## config.mk

```make
export PLATFORM = ihp-sg13g2
export DESIGN_NAME = multi_cycle_control_unit
export DESIGN_NICKNAME = d
export VERILOG_FILES = /design/src/rtl/mccu_pkg.sv /design/src/rtl/mccu_decode.sv /design/src/rtl/multi_cycle_control_unit.sv
export SDC_FILE = /design/constraint.sdc
export NUM_CORES = 1
export LEC_CHECK = 0
export ABC_CLOCK_PERIOD_IN_PS = 1900
export BUFFER_PORTS_ARGS = -buffer_cell sg13g2_buf_2
export CORE_MARGIN = 25
export CORE_UTILIZATION = 35
export CTS_BUF_LIST = sg13g2_buf_4
export DETAILED_ROUTE_END_ITERATION = 8
export GPL_ROUTABILITY_DRIVEN = 0
export PLACE_DENSITY = 0.51
export SETUP_SLACK_MARGIN = 0.15
export SLEW_MARGIN = 10
export SYNTH_ARGS = -nofsm -noshare
export SYNTH_HDL_FRONTEND = slang
export SYNTH_SLANG_ARGS = --single-unit
```

## constraint.sdc

```tcl
create_clock -name CLK -period 1.9 [get_ports CLK]
set_input_delay 0.57 -clock CLK [delete_from_list [all_inputs] [get_ports CLK]]
set_output_delay 0.57 -clock CLK [all_outputs]
set_load 0.01 [all_outputs]
```

## src/rtl/mccu_pkg.sv

```systemverilog
// mccu_pkg: shared constants for the multi-cycle control unit.
// Opcode values, FSM state encodings, instruction classes, ALU function
// codes and PCSrc/RegDst selector codes.
package mccu_pkg;

    // Opcodes (6-bit instruction field)
    localparam logic [5:0] OP_ADD   = 6'b000000;
    localparam logic [5:0] OP_SUB   = 6'b000001;
    localparam logic [5:0] OP_ADDIU = 6'b000010;
    localparam logic [5:0] OP_ANDI  = 6'b010000;
    localparam logic [5:0] OP_AND   = 6'b010001;
    localparam logic [5:0] OP_ORI   = 6'b010010;
    localparam logic [5:0] OP_OR    = 6'b010011;
    localparam logic [5:0] OP_SLL   = 6'b011000;
    localparam logic [5:0] OP_SLTI  = 6'b011100;
    localparam logic [5:0] OP_BEQ   = 6'b110000;
    localparam logic [5:0] OP_BNE   = 6'b110001;
    localparam logic [5:0] OP_BLTZ  = 6'b110010;
    localparam logic [5:0] OP_SW    = 6'b100110;
    localparam logic [5:0] OP_LW    = 6'b100111;
    localparam logic [5:0] OP_J     = 6'b111000;
    localparam logic [5:0] OP_JR    = 6'b111001;
    localparam logic [5:0] OP_JAL   = 6'b111010;
    localparam logic [5:0] OP_HALT  = 6'b111111;

    // FSM states; HALT shares the IF encoding and is tracked by a flag
    typedef enum logic [2:0] {
        S_IF     = 3'b000,
        S_ID     = 3'b001,
        S_EXE_LS = 3'b010,
        S_MEM    = 3'b011,
        S_WB_LD  = 3'b100,
        S_EXE_BR = 3'b101,
        S_EXE_AL = 3'b110,
        S_WB_AL  = 3'b111
    } state_t;

    // Instruction classes produced by the decoder
    typedef enum logic [2:0] {
        CLS_ILL, CLS_AL, CLS_BR, CLS_LS, CLS_J, CLS_JR, CLS_JAL, CLS_HALT
    } cls_t;

    // ALU function codes
    localparam logic [2:0] ALU_ADD = 3'b000;
    localparam logic [2:0] ALU_SUB = 3'b001;
    localparam logic [2:0] ALU_SLL = 3'b010;
    localparam logic [2:0] ALU_OR  = 3'b011;
    localparam logic [2:0] ALU_AND = 3'b100;
    localparam logic [2:0] ALU_SLT = 3'b110;

    // PCSrc selector
    localparam logic [1:0] PC_NEXT = 2'b00;
    localparam logic [1:0] PC_BR   = 2'b01;
    localparam logic [1:0] PC_RS   = 2'b10;
    localparam logic [1:0] PC_JUMP = 2'b11;

    // RegDst selector
    localparam logic [1:0] RD_RT  = 2'b00;
    localparam logic [1:0] RD_RD  = 2'b01;
    localparam logic [1:0] RD_R31 = 2'b10;

endpackage

```

## src/rtl/mccu_decode.sv

```systemverilog
// mccu_decode: purely combinational opcode decoder.
// Maps an opcode to its instruction class and the ALU-side controls.
// MCCU_JAL_EN: when defined, jr/jal decode to their own classes;
// otherwise those opcodes fall into the illegal class.
module mccu_decode
    import mccu_pkg::*;
#(
    parameter int OP_W = 6
) (
    input  logic [OP_W-1:0] op,
    output cls_t            cls,
    output logic [2:0]      aluop,
    output logic            srca,
    output logic            srcb,
    output logic            ext,
    output logic            rd_sel
);

    // Opcode table: class, ALU function and operand selects
    always_comb begin
        cls    = CLS_ILL;
        aluop  = ALU_ADD;
        srca   = 1'b0;
        srcb   = 1'b0;
        ext    = 1'b1;
        rd_sel = 1'b0;
        case (op)
            OP_ADD:   begin cls = CLS_AL; rd_sel = 1'b1; end
            OP_SUB:   begin cls = CLS_AL; aluop = ALU_SUB; rd_sel = 1'b1; end
            OP_ADDIU: begin cls = CLS_AL; srcb = 1'b1; end
            OP_ANDI:  begin cls = CLS_AL; aluop = ALU_AND; srcb = 1'b1; ext = 1'b0; end
            OP_AND:   begin cls = CLS_AL; aluop = ALU_AND; rd_sel = 1'b1; end
            OP_ORI:   begin cls = CLS_AL; aluop = ALU_OR; srcb = 1'b1; ext = 1'b0; end
            OP_OR:    begin cls = CLS_AL; aluop = ALU_OR; rd_sel = 1'b1; end
            OP_SLL:   begin cls = CLS_AL; aluop = ALU_SLL; srca = 1'b1; ext = 1'b0; rd_sel = 1'b1; end
            OP_SLTI:  begin cls = CLS_AL; aluop = ALU_SLT; srcb = 1'b1; end
            OP_BEQ:   begin cls = CLS_BR; aluop = ALU_SUB; end
            OP_BNE:   begin cls = CLS_BR; aluop = ALU_SUB; end
            OP_BLTZ:  begin cls = CLS_BR; aluop = ALU_SLT; end
            OP_SW:    begin cls = CLS_LS; srcb = 1'b1; end
            OP_LW:    begin cls = CLS_LS; srcb = 1'b1; end
            OP_J:     cls = CLS_J;
            OP_HALT:  cls = CLS_HALT;
`ifdef MCCU_JAL_EN
            OP_JR:    cls = CLS_JR;
            OP_JAL:   cls = CLS_JAL;
`endif
            default:  cls = CLS_ILL;
        endcase
    end

endmodule

```

## src/rtl/multi_cycle_control_unit.sv

```systemverilog
// multi_cycle_control_unit: multi-cycle MIPS control FSM.
// Sequences IF/ID/EXE/MEM/WB and drives per-state datapath strobes.
// MEM is held MEM_WAIT extra cycles. MCCU_JAL_EN enables jr/jal.
// Every output is forced low while Reset is high.
module multi_cycle_control_unit
    import mccu_pkg::*;
#(
    parameter int OP_W     = 6,
    parameter int ALUOP_W  = 3,
    parameter int MEM_WAIT = 0
) (
    input  logic               CLK,
    input  logic               Reset,
    input  logic [OP_W-1:0]    opCode,
    input  logic               zero,
    input  logic               sign,
    output logic               PCWre,
    output logic               IRWre,
    output logic               RegWre,
    output logic               InsMemRW,
    output logic               mRD,
    output logic               mWR,
    output logic               ALUSrcA,
    output logic               ALUSrcB,
    output logic               ExtSel,
    output logic               DBDataSrc,
    output logic [1:0]         RegDst,
    output logic [1:0]         PCSrc,
    output logic [ALUOP_W-1:0] ALUOp,
    output logic [2:0]         state,
    output logic               illegal
);

    state_t          state_q, state_d;
    logic [OP_W-1:0] op_q, op_d;
    logic [3:0]      cnt_q, cnt_d;
    logic            halt_q, halt_d;
    logic            ill_q, ill_d;

    logic [OP_W-1:0] dec_op;
    cls_t            cls;
    logic [2:0]      dec_aluop;
    logic            dec_srca, dec_srcb, dec_ext, dec_rd;
    logic            is_sw, taken;

    // ID decodes the live opcode; later states decode the latched copy
    assign dec_op  = (state_q == S_ID) ? opCode : op_q;
    assign is_sw   = (op_q == OP_SW);
    assign state   = state_q;
    assign illegal = ill_q;

    mccu_decode #(.OP_W(OP_W)) u_decode (
        .op     (dec_op),
        .cls    (cls),
        .aluop  (dec_aluop),
        .srca   (dec_srca),
        .srcb   (dec_srcb),
        .ext    (dec_ext),
        .rd_sel (dec_rd)
    );

    // Branch condition from the latched opcode and ALU flags
    always_comb begin
        taken = 1'b0;
        case (op_q)
            OP_BEQ:  taken = zero;
            OP_BNE:  taken = !zero;
            OP_BLTZ: taken = sign;
            default: taken = 1'b0;
        endcase
    end

    // State, latched opcode, MEM wait counter and sticky flags
    always_ff @(posedge CLK or posedge Reset) begin
        if (Reset) begin
            state_q <= S_IF;
            op_q    <= '0;
            cnt_q   <= '0;
            halt_q  <= 1'b0;
            ill_q   <= 1'b0;
        end else begin
            state_q <= state_d;
            op_q    <= op_d;
            cnt_q   <= cnt_d;
            halt_q  <= halt_d;
            ill_q   <= ill_d;
        end
    end

    // Next-state and per-state strobes, all masked while Reset is high
    always_comb begin
        state_d   = state_q;
        op_d      = op_q;
        cnt_d     = cnt_q;
        halt_d    = halt_q;
        ill_d     = ill_q;
        PCWre     = 1'b0;
        IRWre     = 1'b0;
        RegWre    = 1'b0;
        InsMemRW  = 1'b0;
        mRD       = 1'b0;
        mWR       = 1'b0;
        ALUSrcA   = 1'b0;
        ALUSrcB   = 1'b0;
        ExtSel    = 1'b0;
        DBDataSrc = 1'b0;
        RegDst    = RD_RT;
        PCSrc     = PC_NEXT;
        ALUOp     = '0;
        if (!halt_q) begin
            if (state_q == S_EXE_AL || state_q == S_EXE_BR || state_q == S_EXE_LS) begin
                ALUOp   = ALUOP_W'(dec_aluop);
                ALUSrcA = dec_srca;
                ALUSrcB = dec_srcb;
                ExtSel  = dec_ext;
            end
            case (state_q)
                S_IF: begin
                    IRWre    = 1'b1;
                    InsMemRW = 1'b1;
                    state_d  = S_ID;
                end
                S_ID: begin
                    op_d    = opCode;
                    state_d = S_IF;
                    case (cls)
                        CLS_AL:   state_d = S_EXE_AL;
                        CLS_BR:   state_d = S_EXE_BR;
                        CLS_LS:   state_d = S_EXE_LS;
                        CLS_J:    begin PCWre = 1'b1; PCSrc = PC_JUMP; end
                        CLS_JR:   begin PCWre = 1'b1; PCSrc = PC_RS; end
                        CLS_JAL:  begin
                            PCWre  = 1'b1;
                            PCSrc  = PC_JUMP;
                            RegWre = 1'b1;
                            RegDst = RD_R31;
                        end
                        CLS_HALT: halt_d = 1'b1;
                        default:  begin PCWre = 1'b1; ill_d = 1'b1; end
                    endcase
                end
                S_EXE_AL: state_d = S_WB_AL;
                S_WB_AL: begin
                    RegWre  = 1'b1;
                    PCWre   = 1'b1;
                    RegDst  = dec_rd ? RD_RD : RD_RT;
                    state_d = S_IF;
                end
                S_EXE_BR: begin
                    PCWre   = 1'b1;
                    PCSrc   = taken ? PC_BR : PC_NEXT;
                    state_d = S_IF;
                end
                S_EXE_LS: begin
                    cnt_d   = 4'(MEM_WAIT);
                    state_d = S_MEM;
                end
                S_MEM: begin
                    mWR = is_sw;
                    mRD = !is_sw;
                    if (cnt_q == 4'd0) begin
                        if (is_sw) begin
                            PCWre   = 1'b1;
                            state_d = S_IF;
                        end else begin
                            state_d = S_WB_LD;
                        end
                    end else begin
                        cnt_d = cnt_q - 4'd1;
                    end
                end
                S_WB_LD: begin
                    RegWre    = 1'b1;
                    DBDataSrc = 1'b1;
                    PCWre     = 1'b1;
                    state_d   = S_IF;
                end
                default: state_d = S_IF;
            endcase
        end
        if (Reset) begin
            PCWre     = 1'b0;
            IRWre     = 1'b0;
            RegWre    = 1'b0;
            InsMemRW  = 1'b0;
            mRD       = 1'b0;
            mWR       = 1'b0;
            ALUSrcA   = 1'b0;
            ALUSrcB   = 1'b0;
            ExtSel    = 1'b0;
            DBDataSrc = 1'b0;
            RegDst    = RD_RT;
            PCSrc     = PC_NEXT;
            ALUOp     = '0;
        end
    end

endmodule

```

; ---- After elaboration in Yosys (flattened, before gate mapping)
; Index checks and enable logic that the tools add are counted.
[totals]
register_bits = 15
in_bits = 10
output_inout_bits = 21
word_cells = 130
[op_classes]
addsub = 1
n_eq_ne = 35
muxes = 61
bitwise = 2
reduce_logical = 26
[op_table]
columns = op, n
row1 = "6-bit == test, second input constant", 11
row2 = 1-bit 2-to-1 mux, 38
row3 = "6-bit by 5-bit == test with 1-bit output, second input constant", 6
row4 = 3-bit case mux with 5 select lines, 2
row5 = "3-bit == test, second input constant", 8
row6 = 3-bit case mux with 6 select lines, 1
row7 = 3-bit 2-to-1 mux, 5
row8 = "3-bit by 2-bit == test with 1-bit output, second input constant", 4
row9 = 2-bit case mux with 2 select lines, 3
row10 = 2-bit OR reduction, 6
row11 = 3-bit OR reduction, 4
row12 = 2-bit 2-to-1 mux, 5
row13 = 3-bit case mux with 3 select lines, 1
row14 = 9-bit OR reduction, 1
row15 = 4-bit case mux with 2 select lines, 1
row16 = 7-bit OR reduction, 1
row17 = "3-bit by 1-bit == test with 1-bit output, second input constant", 2
row18 = "6-bit by 1-bit == test with 1-bit output, second input constant", 1
row19 = "6-bit by 2-bit == test with 1-bit output, second input constant", 1
row20 = 6-bit zero test, 1
row21 = 6-bit 2-to-1 mux, 1
row22 = 1-bit case mux with 3 select lines, 2
row23 = 3-bit AND reduction, 2
row24 = 6-bit OR reduction, 1
row25 = 13 further kinds, 17

; ---- Depth between registers and ports, before layout
; Gate-level depths: netlist of the first run.
[depth]
ltp_word = 11
ltp_mapped = 9
ltp_nobuf = 6

; ---- By module
; Synthesis of the first run repeated with hierarchy kept, for this count alone.
[unflattened]
hier_cells = 182
area_unflattened_um2 = 2569.0
[by_module_without_submodules]
columns = module, n_inst, cells_each, area_each_um2
row1 = multi_cycle_control_unit, 1, 126, 2001.2
row2 = mccu_decode, 1, 56, 567.8

; ---- Worst setup path after synthesis of the first run
; OpenSTA, ideal clock, no wires.
[synth_path]
kind = input port to output port
startpoint = input opCode[0]
endpoint = output ALUOp[1]
arrival_time_ns = 1.325
slack_ns = 0.005
cell_stages = 5
path_buffers = 1
cell_sequence = buf_1 -> nor4_1 -> a21oi_1 -> a21o_1 -> a21oi_1
[synth_between]
elab_chain_len = 7
[synth_lines]
columns = item, line_no
row1 = "start, declared", multi_cycle_control_unit.sv:14  ; input logic [OP_W-1:0] opCode,
row2 = 6-bit 2-to-1 mux *, --
row3 = "6-bit by 1-bit == test with 1-bit output, or another cell as far along", mccu_decode.sv:27  ; case (op)
row4 = 3-bit OR reduction (no line) or 2-bit OR reduction (tied branches), --
row5 = 3-bit case mux with 5 select lines *, mccu_decode.sv:27
row6 = 3-bit 2-to-1 mux *, multi_cycle_control_unit.sv:111  ; if (state_q == S_EXE_AL || state_q == S_EXE_BR || state_q == S_EXE_LS) begin
row7 = 3-bit 2-to-1 mux *, multi_cycle_control_unit.sv:110  ; if (!halt_q) begin
row8 = 3-bit 2-to-1 mux *, multi_cycle_control_unit.sv:181  ; if (Reset) begin
row9 = "end, declared", multi_cycle_control_unit.sv:29  ; output logic [ALUOP_W-1:0] ALUOp,
; Mark *: on every way between the ends. The rest lies on a longest branch, timed or not.

; ---- Final worst setup path of the first run
[layout_path]
startpoint = input opCode[3]
endpoint = output PCWre
[layout_between]
elab_chain_len = 10
[layout_lines]
columns = item, line_no
row1 = 6-bit 2-to-1 mux *, --
row2 = "6-bit by 1-bit == test with 1-bit output, or another cell as far along", mccu_decode.sv:27
row3 = "9-bit OR reduction (no line), or another cell as far along", --
row4 = 3-bit case mux with 5 select lines *, mccu_decode.sv:27
row5 = "3-bit == test, or another cell as far along", multi_cycle_control_unit.sv:126  ; case (cls)
row6 = 4-bit OR reduction (no line) *, --
row7 = 1-bit 2-to-1 mux *, multi_cycle_control_unit.sv:126
row8 = 1-bit case mux with 3 select lines *, multi_cycle_control_unit.sv:117  ; case (state_q)
row9 = 1-bit 2-to-1 mux *, multi_cycle_control_unit.sv:110
row10 = 1-bit 2-to-1 mux *, multi_cycle_control_unit.sv:181
row11 = "end, declared", multi_cycle_control_unit.sv:17  ; output logic PCWre,
; Marked as above.

==> results of run 1 <==
[synth_stat cells, types with 2 or more instances]
| master | n | share of area |
|---|---|---|
| a21o_1 | 6 | 0.029 |
| a21oi_1 | 17 | 0.058 |
| a22oi_1 | 5 | 0.020 |
| and2_1 | 7 | 0.024 |
| and4_1 | 3 | 0.016 |
| buf_1 | 10 | 0.027 |
| buf_2 | 3 | 0.010 |
| buf_8 | 2 | 0.018 |
| dfrbpq_1 | 15 | 0.28 |
| inv_1 | 10 | 0.020 |
| mux2_1 | 11 | 0.075 |
| nand2_1 | 19 | 0.052 |
| nand2b_1 | 5 | 0.017 |
| nand3_1 | 2 | 0.0068 |
| nand3b_1 | 5 | 0.024 |
| nand4_1 | 4 | 0.016 |
| nor2_1 | 24 | 0.065 |
| nor2b_1 | 11 | 0.037 |
| nor3_1 | 12 | 0.041 |
| nor4_1 | 11 | 0.045 |
| o21ai_1 | 18 | 0.061 |
| or2_1 | 7 | 0.024 |
[report_power, final]
part | switching, W | internal [W] | total, W
logic | 0.000671 | 0.000747 | 0.00142
registers | 0.0000906 | 0.000572 | 0.000662
clock network | 0.0000790 | 0.0000979 | 0.000177
[registers in the layout, indices dropped and copies added, names as in the netlist]
signal,count
op_q,6
cnt_q,4
state,3
halt_q,1
illegal,1
[path summary, 6_finish.rpt]
kind	startpoint	end	slack, ps
min reg2reg	illegal	illegal	290
min in group asynchronous	Reset	op_q[1]	830
max reg2reg	state[0]	state[2]	60
max in group asynchronous	Reset	op_q[0]	870
max	opCode[3]	PCWre	-20
min	illegal	illegal	290
[cell type report]
type	instances	area share
inverter	10	0.0144
timing repair buffer	102	0.286
tie	1	0.00186
clock inverter	1	0.00140
sequential	15	0.189
multi-input combinational	172	0.489
clock buffer	5	0.0186
[worst register-to-register path: cells and delay by family, from the launching register on]
kind | cells | stage delay [ps]
buf+inv | 14 | 960
compound gates | 1 | 90
simple gates | 5 | 460
flops | 1 | 180
[routing by layer]
layer,vias to the layer above,wire length [um]
Metal1,949,-
Metal2,854,3660
Metal5,-,0
Metal4,0,292
Metal3,54,3450
[through the flow]
| step | TNS (ps) | hold WS [ps] | power (W) | setup slack (ps) | std cells |
|---|---|---|---|---|---|
| final | -31.0 | 285 | 0.00226 | -15.9 | 306 |
| after detailed placement | -19.8 | 280 | 0.00171 | -14.6 | 268 |
| after floorplan | 0 | 275 | 0.00143 | 143 | 213 |
| after global routing | -337 | 300 | 0.00241 | -102 | 306 |
| after global placement | -74.9 | 273 | 0.00172 | -63.3 | 268 |
| after CTS | 0 | 290 | 0.00211 | 13.7 | 300 |
[cell families (layout without fill, tap and decap cells)]
kind of cell	count (synthesis)	count (layout)
muxes	13	13
other	1	1
DFF	15	15
and+or+nand+nor	112	112
AOI/OAI and AO/OA	46	46
buffers and inverters	25	118
xor gates and xnor gates	1	1
[timing repair]
action | CTS | global route
pin swaps | 26 | 13
endpoints found under the setup margin | 11 | 13
setup buffers | 26 | 6
hold buffers | 0 | 0
resized for setup | 46 | 20
[cell usage in the layout, fill, tap and decap left out, drive strengths merged]
master  Yosys  routed
inv        10      11
dfrbpq     15      15
nand4       4       4
and2        7       7
a21o        6       6
nand2b      5       5
a21oi      17      17
nand3       2       2
and4        3       3
xnor2       1       1
mux4        1       1
nor4       11      11
tielo       1       1
mux2       12      12
o21ai      18      18
nor2b      12      12
nor3       12      12
buf        15     107
or2         7       7
nand2      19      19
or3         1       1
a22oi       5       5
nor2       24      24
nand3b      5       5
==> impl_results.md, run 1 <==
- Layout Skew: 5.33 ps
- Post-Synthesis Cells: about 210
- Final net count: ~320
- Top FF cell, synth: dfrbpq_1
- Post-Syn Nets: between 200 and 250
- Antenna diode count: 0
- CORE AREA: around 0.0072 mm^2
- Tapcells: 0
- Final slew viol count: 0
- CP max stage delay: approximately 150 ps
- VDD IR max: roughly 3200 uV
- Worst path bufs/invs: 3
- Final setup fails: 2
- PortBufs: 29
- Die ar.: 0.0189 mm^2
- Final Cell Area: 0.00390 mm^2
- I/O pin count: 31
- Drc violations: 0
- Max-fanout violation count: 0
- 1st-pass router iterations: 4
- Multi-input combinational cell area: about 0.0019 mm^2
- Max clock buf depth: 2
- First-pass GRT wire length: 11400 um
- Worst setup SP type: primary input
- Vias in the first global route: between 1500 and 2000
- Arr. time, crit path: around 1400 ps
- GRT Metal3 Usage: 0.0867
- Area after DPL: between 0.003 and 0.004 mm^2
- Fmax: ~520 MHz
- Metal2 usage: 0.124
- # H-tree levels: 2
- Die height: 137 um
- CTS buffer count: 5
- Root buffer cell: buf_4
- Worst-path clk slew: ~30 ps
- Cell family with most CP delay: simple AND/OR/NAND/NOR gates
- Global Route Metal4 Usage: 0
- Largest family of logic cells by synthesized area: simple AND/OR/NAND/NOR gates
- WP depth: 9
- Syn-to-layout area delta: 46.0%
- Post-detailed-route count of antenna-violating nets: 0
- Sink Count: 15
- Power per cell area: a little under 600 mW/mm^2
- Post-synthesis xor/xnor area fraction: 0.00544
- Initial DRC count: 110
- Setup ws final: -15.9 ps
- Rows: 22
- TritonCTS clock tree: done
- GR peak layer: Metal2
- Seq/Total Area, Yosys: 0.275
- Min Tclk post-route: about 1900 ps
- Status: complete, but fails checks
- CP max stage cell: or2_1
- Maxcap violations: 0
- Post-synthesis simple-gate area fraction: 0.377
- Syn Std Cell Area: about 0.0027 mm^2
- Hold violation count in the final report: 0
- Initial antenna violation count: 0
- WL per Instance: 24.2 um
- Crit Path Max Fanout: 5
- Register area: between 700 and 800 um^2
- Yosys reg bits: 15
- Initial core utilization: 0.370
- CP cell instances: buf_16, or2_1, nor3_2, nor3_2, nor2_2, buf_1, a21oi_2, a21o_1, buf_2
- Syn. warnings: 1
- Fill cells: around 440
- Area fraction in compound gates after synthesis: 0.168
- Worst Path Class, Setup: in -> out
- Hold path depth: 1
- WP data required: ~1300 ps
- Worst-skew pair later-pin latency: between 150 and 200 ps
- CP most frequent cell: nor3_2
- Relative slew slack: 0.905
- Total GRT Usage: 0.0518
- Post-route clock period utilization: 1.01
- Vias per cell: 6.07
- Die X: 137 um
- Vias: about 1900
- Worst slew pin tran: approximately 240 ps
- HP Class: reg -> reg
- Failing checks: negative setup slack
- Synth cell types: 28
- Layout Utilization: 0.540
- Drt total wl: roughly 7400 um
- Hpwl dp: approximately 5400 um
- GRT overflow: 0
- Largest net degree at the start of global routing: 9
- P_leak: 232 nW
- Unrepaired setup endpoints after global routing: yes
- R2R depth: 20
- Post-synthesis mux area share: 0.0965
- Share of cells above drive strength 1: 0.304
- Endpoint class of the critical path: output pin
- Synth Area per Inst: 12.5 um^2
No activity file was read; power rests on OpenSTA's default activity.
==> inputs of run 2 (changes only) <==
--- a/config.mk
+++ b/config.mk
@@ -13,7 +13,6 @@
 export DETAILED_ROUTE_END_ITERATION = 8
 export GPL_ROUTABILITY_DRIVEN = 0
 export PLACE_DENSITY = 0.51
-export SETUP_SLACK_MARGIN = 0.15
 export SLEW_MARGIN = 10
 export SYNTH_ARGS = -nofsm -noshare
 export SYNTH_HDL_FRONTEND = slang
==> impl_results.md, run 2 (same netlist as run 1, synthesis figures left out) <==
- Min Tclk post-route: 1910 ps (-5.26 ps)
- HP Class: reg -> reg
- Power per cell area: 562 mW/mm^2 (-2.8%)
- Drt total wl: 6990 um (-5.6%)
- Hpwl dp: 5600 um (+3.3%)
- Worst slew pin tran: 211 ps (-25.8 ps)
- WP depth: 8 (-1)
- Relative slew slack: 0.916 (+0.0103)
- Unrepaired setup endpoints after global routing: yes
- Antenna diode count: 0 (unchanged)
- Hold violation count in the final report: 0 (unchanged)
- Endpoint class of the critical path: output pin
- Initial antenna violation count: 0 (unchanged)
- CP max stage delay: 130 ps (-20 ps)
- 1st-pass router iterations: 4 (unchanged)
- # H-tree levels: 2 (unchanged)
- Tapcells: 0 (unchanged)
- Worst-skew pair later-pin latency: 190 ps (about the same)
- GRT overflow: 0 (unchanged)
- Vias: 1737 (-6.5%)
- TritonCTS clock tree: done
- Finished Layout Cells: 301 (-1.6%)
- Syn-to-layout area delta: 34.9%
- CP startpoint: opCode[0]
- Rows: 22 (unchanged)
- Die height: 137 um (unchanged)
- Cell family with most CP delay: multiplexers
- Layout Utilization: 0.498 (-0.0412)
- R2R depth: 8 (-60%)
- Worst setup SP type: primary input
- Arr. time, crit path: 1340 ps (about the same)
- Max FFs per register: 6 (unchanged)
- Fill cells: 462 (+5.2%)
- Fmax: 523 MHz (+0.28%)
- Worst-path clk slew: 40 ps (about the same)
- Vias in the first global route: 1758 (-3.1%)
- WP data required: 1330 ps (about the same)
- Commonest cells after routing, fill and taps aside: 51 x buf_1, 38 x buf_2, 20 x nor2_1
- Initial DRC count: 72 (-35%)
- First-pass GRT wire length: 10800 um (-5.4%)
- Share of cells above drive strength 1: 0.236 (-0.0680)
- VDD IR max: 3250 uV (+1.3%)
- Post-route clock period utilization: 1.01 (-0.00277)
- Drc violations: 0 (unchanged)
- Crit Path Max Fanout: 5 (unchanged)
- Worst Path Class, Setup: in -> out
- Hold path depth: 1 (unchanged)
- CTS buffer count: 5 (unchanged)
- WL per Instance: 23.2 um (-4.0%)
- Largest net degree at the start of global routing: 9 (unchanged)
- P_leak: 241 nW (+4.0%)
- CORE AREA: 0.00722 mm^2 (unchanged)
- FF-to-FF setup slack: 650 ps (+590 ps)
- Final setup fails: 1 (-1)
- PortBufs: 29 (unchanged)
- Die X: 137 um (unchanged)
- Vias per cell: 5.77 (-4.9%)
- Worst path bufs/invs: 3 (unchanged)
- Area after DPL: 0.00319 mm^2 (+1.9%)
- Placed Instances: 281 (+4.9%)
- Sink Count: 15 (unchanged)
- Status: complete, but fails checks
- Setup ws final: -10.6 ps (+5.26 ps)
- Commonest non-fill, non-tap cell in the layout: buf_1
- Layout Skew: 5.96 ps (+0.629 ps)
- RR Startpoint: state[2]
- Die ar.: 0.0189 mm^2 (unchanged)
- CP max stage cell: nor2b_1
- TNS Setup: -10.6 ps (+20.4 ps)
- Max clock buf depth: 2 (unchanged)
- Post-detailed-route count of antenna-violating nets: 0 (unchanged)
- I/O pin count: 31 (unchanged)
- Setup WS pre-CTS: -71.2 ps (-56.6 ps)
- Initial core utilization: 0.370 (unchanged)
- CP cell instances: buf_8, nor2b_1, buf_1, mux2_1, mux2_1, mux2_1, and2_1, buf_2
- Most flop-heavy register: op_q
- CP endpoint: ALUOp[0]
- RR Endpoint: cnt_q[1]
- Failing checks: negative setup slack
- Max-fanout violation count: 0 (unchanged)
- Total GRT Usage: 0.0488 (-0.00300)
- CP most frequent cell: mux2_1
- Root buffer cell: buf_4
- Final net count: 312 (-1.6%)
- Final Cell Area: 0.00360 mm^2 (-7.6%)
- Maxcap violations: 0 (unchanged)
- Final slew viol count: 0 (unchanged)
run 2: power breakdown:
part           internal, W  switching [W]  total [W]
Combinational     0.000583       0.000608    0.00119
Clock            0.0000979      0.0000781   0.000176
Sequential        0.000568      0.0000904   0.000659
run 2: how the worst min path moves through the flow:
stage | startpoint | to | slack, ps
floorplan | cnt_q[3] | cnt_q[3] | 280
global placement | illegal | illegal | 280
detailed placement | illegal | illegal | 280
CTS | illegal | illegal | 290
global route | illegal | illegal | 300
finish | illegal | illegal | 290
run 2: metal layers:
metal | global-route usage | up-vias | wire (um)
Metal1 | - | 932 | -
Metal2 | 0.116 | 799 | 3640
Metal3 | 0.0825 | 6 | 3320
Metal4 | 0 | 0 | 20
Metal5 | 0 | - | 0
run 2: final cells by class:
cell class                 instances  area, um^2  area share
clock buffer                       5        72.6      0.0202
clock inverter                     1        5.44     0.00151
inverter                          10        56.2      0.0156
multi-input combinational        172        1840       0.511
sequential                        15         735       0.204
tie                                1        7.26     0.00202
timing repair buffer              97         885       0.246
run 2: what timing repair did:
item | in CTS | in global routing
hold buffers | 0 | 0
gates resized for setup | 18 | 21
pin swaps | 6 | 11
setup endpoints to repair | 8 | 10
hold endpoints to repair | 0 | 0
setup buffers | 6 | 9
run 2: per-stage QoR:
| step | hold slack (ps) | power, W |
|---|---|---|
| 2_1_floorplan | 275 | 0.00142 |
| 3_3_place_gp | 280 | 0.00172 |
| 3_5_place_dp | 282 | 0.00172 |
| 4_1_cts | 293 | 0.00196 |
| 5_1_grt | 300 | 0.00218 |
| 6_report | 287 | 0.00203 |
==> inputs of run 3 (changes only) <==
==> constraint.sdc (replaced) <==
create_clock -name CLK -period 1.9 [get_ports CLK]
set_input_delay 0.475 -clock CLK [delete_from_list [all_inputs] [get_ports CLK]]
set_output_delay 0.475 -clock CLK [all_outputs]
set_load 0.01 [all_outputs]
==> impl_results.md, run 3 (same netlist as run 1, synthesis figures left out) <==
- Status: finished clean
- Drt total wl: 6720 um (-3.9%)
- Die height: 137 um (unchanged)
- Power per cell area: 608 mW/mm^2 (+8.1%)
- Relative slew slack: 0.861 (-0.0543)
- Total GRT Usage: 0.0492 (+0.000466)
- CP cell instances: nor2b_2, and2_2, buf_1, mux2_1, mux2_1, mux2_1, and2_1, buf_2
- GRT overflow: 0 (unchanged)
- Drc violations: 0 (unchanged)
- 1st-pass router iterations: 4 (unchanged)
- CP most frequent cell: mux2_1
- Largest net degree at the start of global routing: 9 (unchanged)
- Layout Utilization: 0.436 (-0.0628)
- Commonest cells after routing, fill and taps aside: 33 x buf_2, 27 x buf_1, 24 x nor2_1
- P_leak: 263 nW (+9.4%)
- TritonCTS clock tree: done
- Worst Path Class, Setup: reg -> out
- Finished Layout Cells: 264 (-12%)
- Placed Instances: 252 (-10%)
- Share of cells above drive strength 1: 0.178 (-0.0579)
- Rows: 22 (unchanged)
- First-pass GRT wire length: 10700 um (-0.67%)
- Worst setup SP type: flop
- Initial antenna violation count: 0 (unchanged)
- Hold violation count in the final report: 0 (unchanged)
- CORE AREA: 0.00722 mm^2 (unchanged)
- Commonest non-fill, non-tap cell in the layout: buf_2
- # H-tree levels: 2 (unchanged)
- Register area: 735 um^2 (unchanged)
- VDD IR max: 10000 uV (+210%)
- DRT Metal2 WL: 3330 um (-8.6%)
- Hold_buf cts: 0 (unchanged)
- Syn-to-layout area delta: 17.9%
- PortBufs: 29 (unchanged)
- Post-detailed-route count of antenna-violating nets: 0 (unchanged)
- Tapcells: 0 (unchanged)
- Final net count: 275 (-12%)
- Unrepaired setup endpoints after global routing: yes
- Most flop-heavy register: op_q
- Worst slew pin tran: 348 ps (+136 ps)
- Initial DRC count: 99 (+38%)
- Fmax: 545 MHz (+4.1%)
- Root buffer cell: buf_4
- HP Class: reg -> reg
- Vias in the first global route: 1695 (-3.6%)
- Layout Skew: 4.47 ps (-1.49 ps)
- Crit Path Max Fanout: 6 (+1)
- CTS buffer count: 5 (unchanged)
- Die ar.: 0.0189 mm^2 (unchanged)
- CP max stage cell: dfrbpq_1
- Multi-input combinational cell area: 0.00178 mm^2 (-3.4%)
- Worst-path clk slew: 40 ps (about the same)
- Min Tclk post-route: 1840 ps (-75.3 ps)
- Die X: 137 um (unchanged)
- Max-fanout violation count: 0 (unchanged)
- Maxcap violations: 0 (unchanged)
- Vias: 1648 (-5.1%)
- Vias per cell: 6.24 (+8.2%)
- Post-route clock period utilization: 0.966 (-0.0396)
- Hpwl dp: 5490 um (-2.0%)
- Worst-skew pair later-pin latency: 190 ps (about the same)
- Cell family with most CP delay: multiplexers
- Metal3 WL post-DR: 3210 um (-3.5%)
- Endpoint class of the critical path: output pin
- Final setup fails: 0 (-1)
- Max FFs per register: 6 (unchanged)
- I/O pin count: 31 (unchanged)
- WP data required: 1420 ps (+90 ps)
- WL per Instance: 25.4 um (+9.6%)
- Worst path bufs/invs: 2 (-1)
- Sink Count: 15 (unchanged)
- Antenna diode count: 0 (unchanged)
- Initial core utilization: 0.370 (unchanged)
- CP max stage delay: 180 ps (+50 ps)
- Arr. time, crit path: 1360 ps (+20 ps)
- Final slew viol count: 0 (unchanged)
- Metal4 WL: 177 um (+790%)
- Fill cells: 477 (+3.2%)
- Max clock buf depth: 2 (unchanged)
-- run 3: cell count changes in the layout (fill, tap and decap cells not counted), moves of 4 or more --
cell    delta
buf_2      -5
nor2_2     -4
buf_1     -24
nor2_1     +4
buf_8      -6
-- run 3: area by class of cell --
class / instances / area share
multi-input cells: 172 / 0.565
flip-flops and latches: 15 / 0.233
repair buffers: 60 / 0.157
clock buffers: 5 / 0.0231
inverters: 10 / 0.0173
tie cells: 1 / 0.00231
clock inverters: 1 / 0.00173
-- run 3: power by group --
part	switching (W)	total (W)	internal [W]
Sequential	0.000102	0.000670	0.000568
Combinational	0.000566	0.00107	0.000501
Clock	0.0000790	0.000177	0.0000979
Total	0.000747	0.00191	0.00117
-- run 3: path summary, 6_finish.rpt --
path                               start       end  slack (ps)  cells past startpoint
worst min-delay path             illegal   illegal         280                      1
min in group asynchronous          Reset  state[1]         700                      2
worst min register to register   illegal   illegal         280                      1
max in group asynchronous          Reset   op_q[0]         890                      3
worst max-delay path            state[0]  ALUOp[0]          60                      8
worst max register to register  state[0]  state[0]         640                      8
-- run 3: routing by layer --
metal | part of all wire | track usage | up-vias
Metal1 | - | - | 859
Metal2 | 0.50 | 0.117 | 762
Metal3 | 0.48 | 0.0832 | 27
Metal4 | 0.026 | 0 | 0
Metal5 | 0 | 0 | -
-- run 3: stage by stage --
step / hold slack [ps] / setup WS, ps / instance area [um^2] / total power, W / setup TNS [ps]
floorplan: 275 / 195 / 2670 / 0.00142 / 0
global placement: 274 / 105 / 2970 / 0.00170 / 0
CTS: 287 / 30.0 / 3050 / 0.00187 / 0
global route: 300 / -40.6 / 3150 / 0.00207 / -66.6
finish: 284 / 64.6 / 3150 / 0.00191 / 0
detailed placement: 278 / 114 / 2970 / 0.00169 / 0
-- run 3: timing repair --
| item | in CTS | in global routing |
|---|---|---|
| setup buffers | 0 | 6 |
| pin swaps | 0 | 3 |
| resized for setup | 1 | 9 |
| setup endpoints to repair | 3 | 7 |
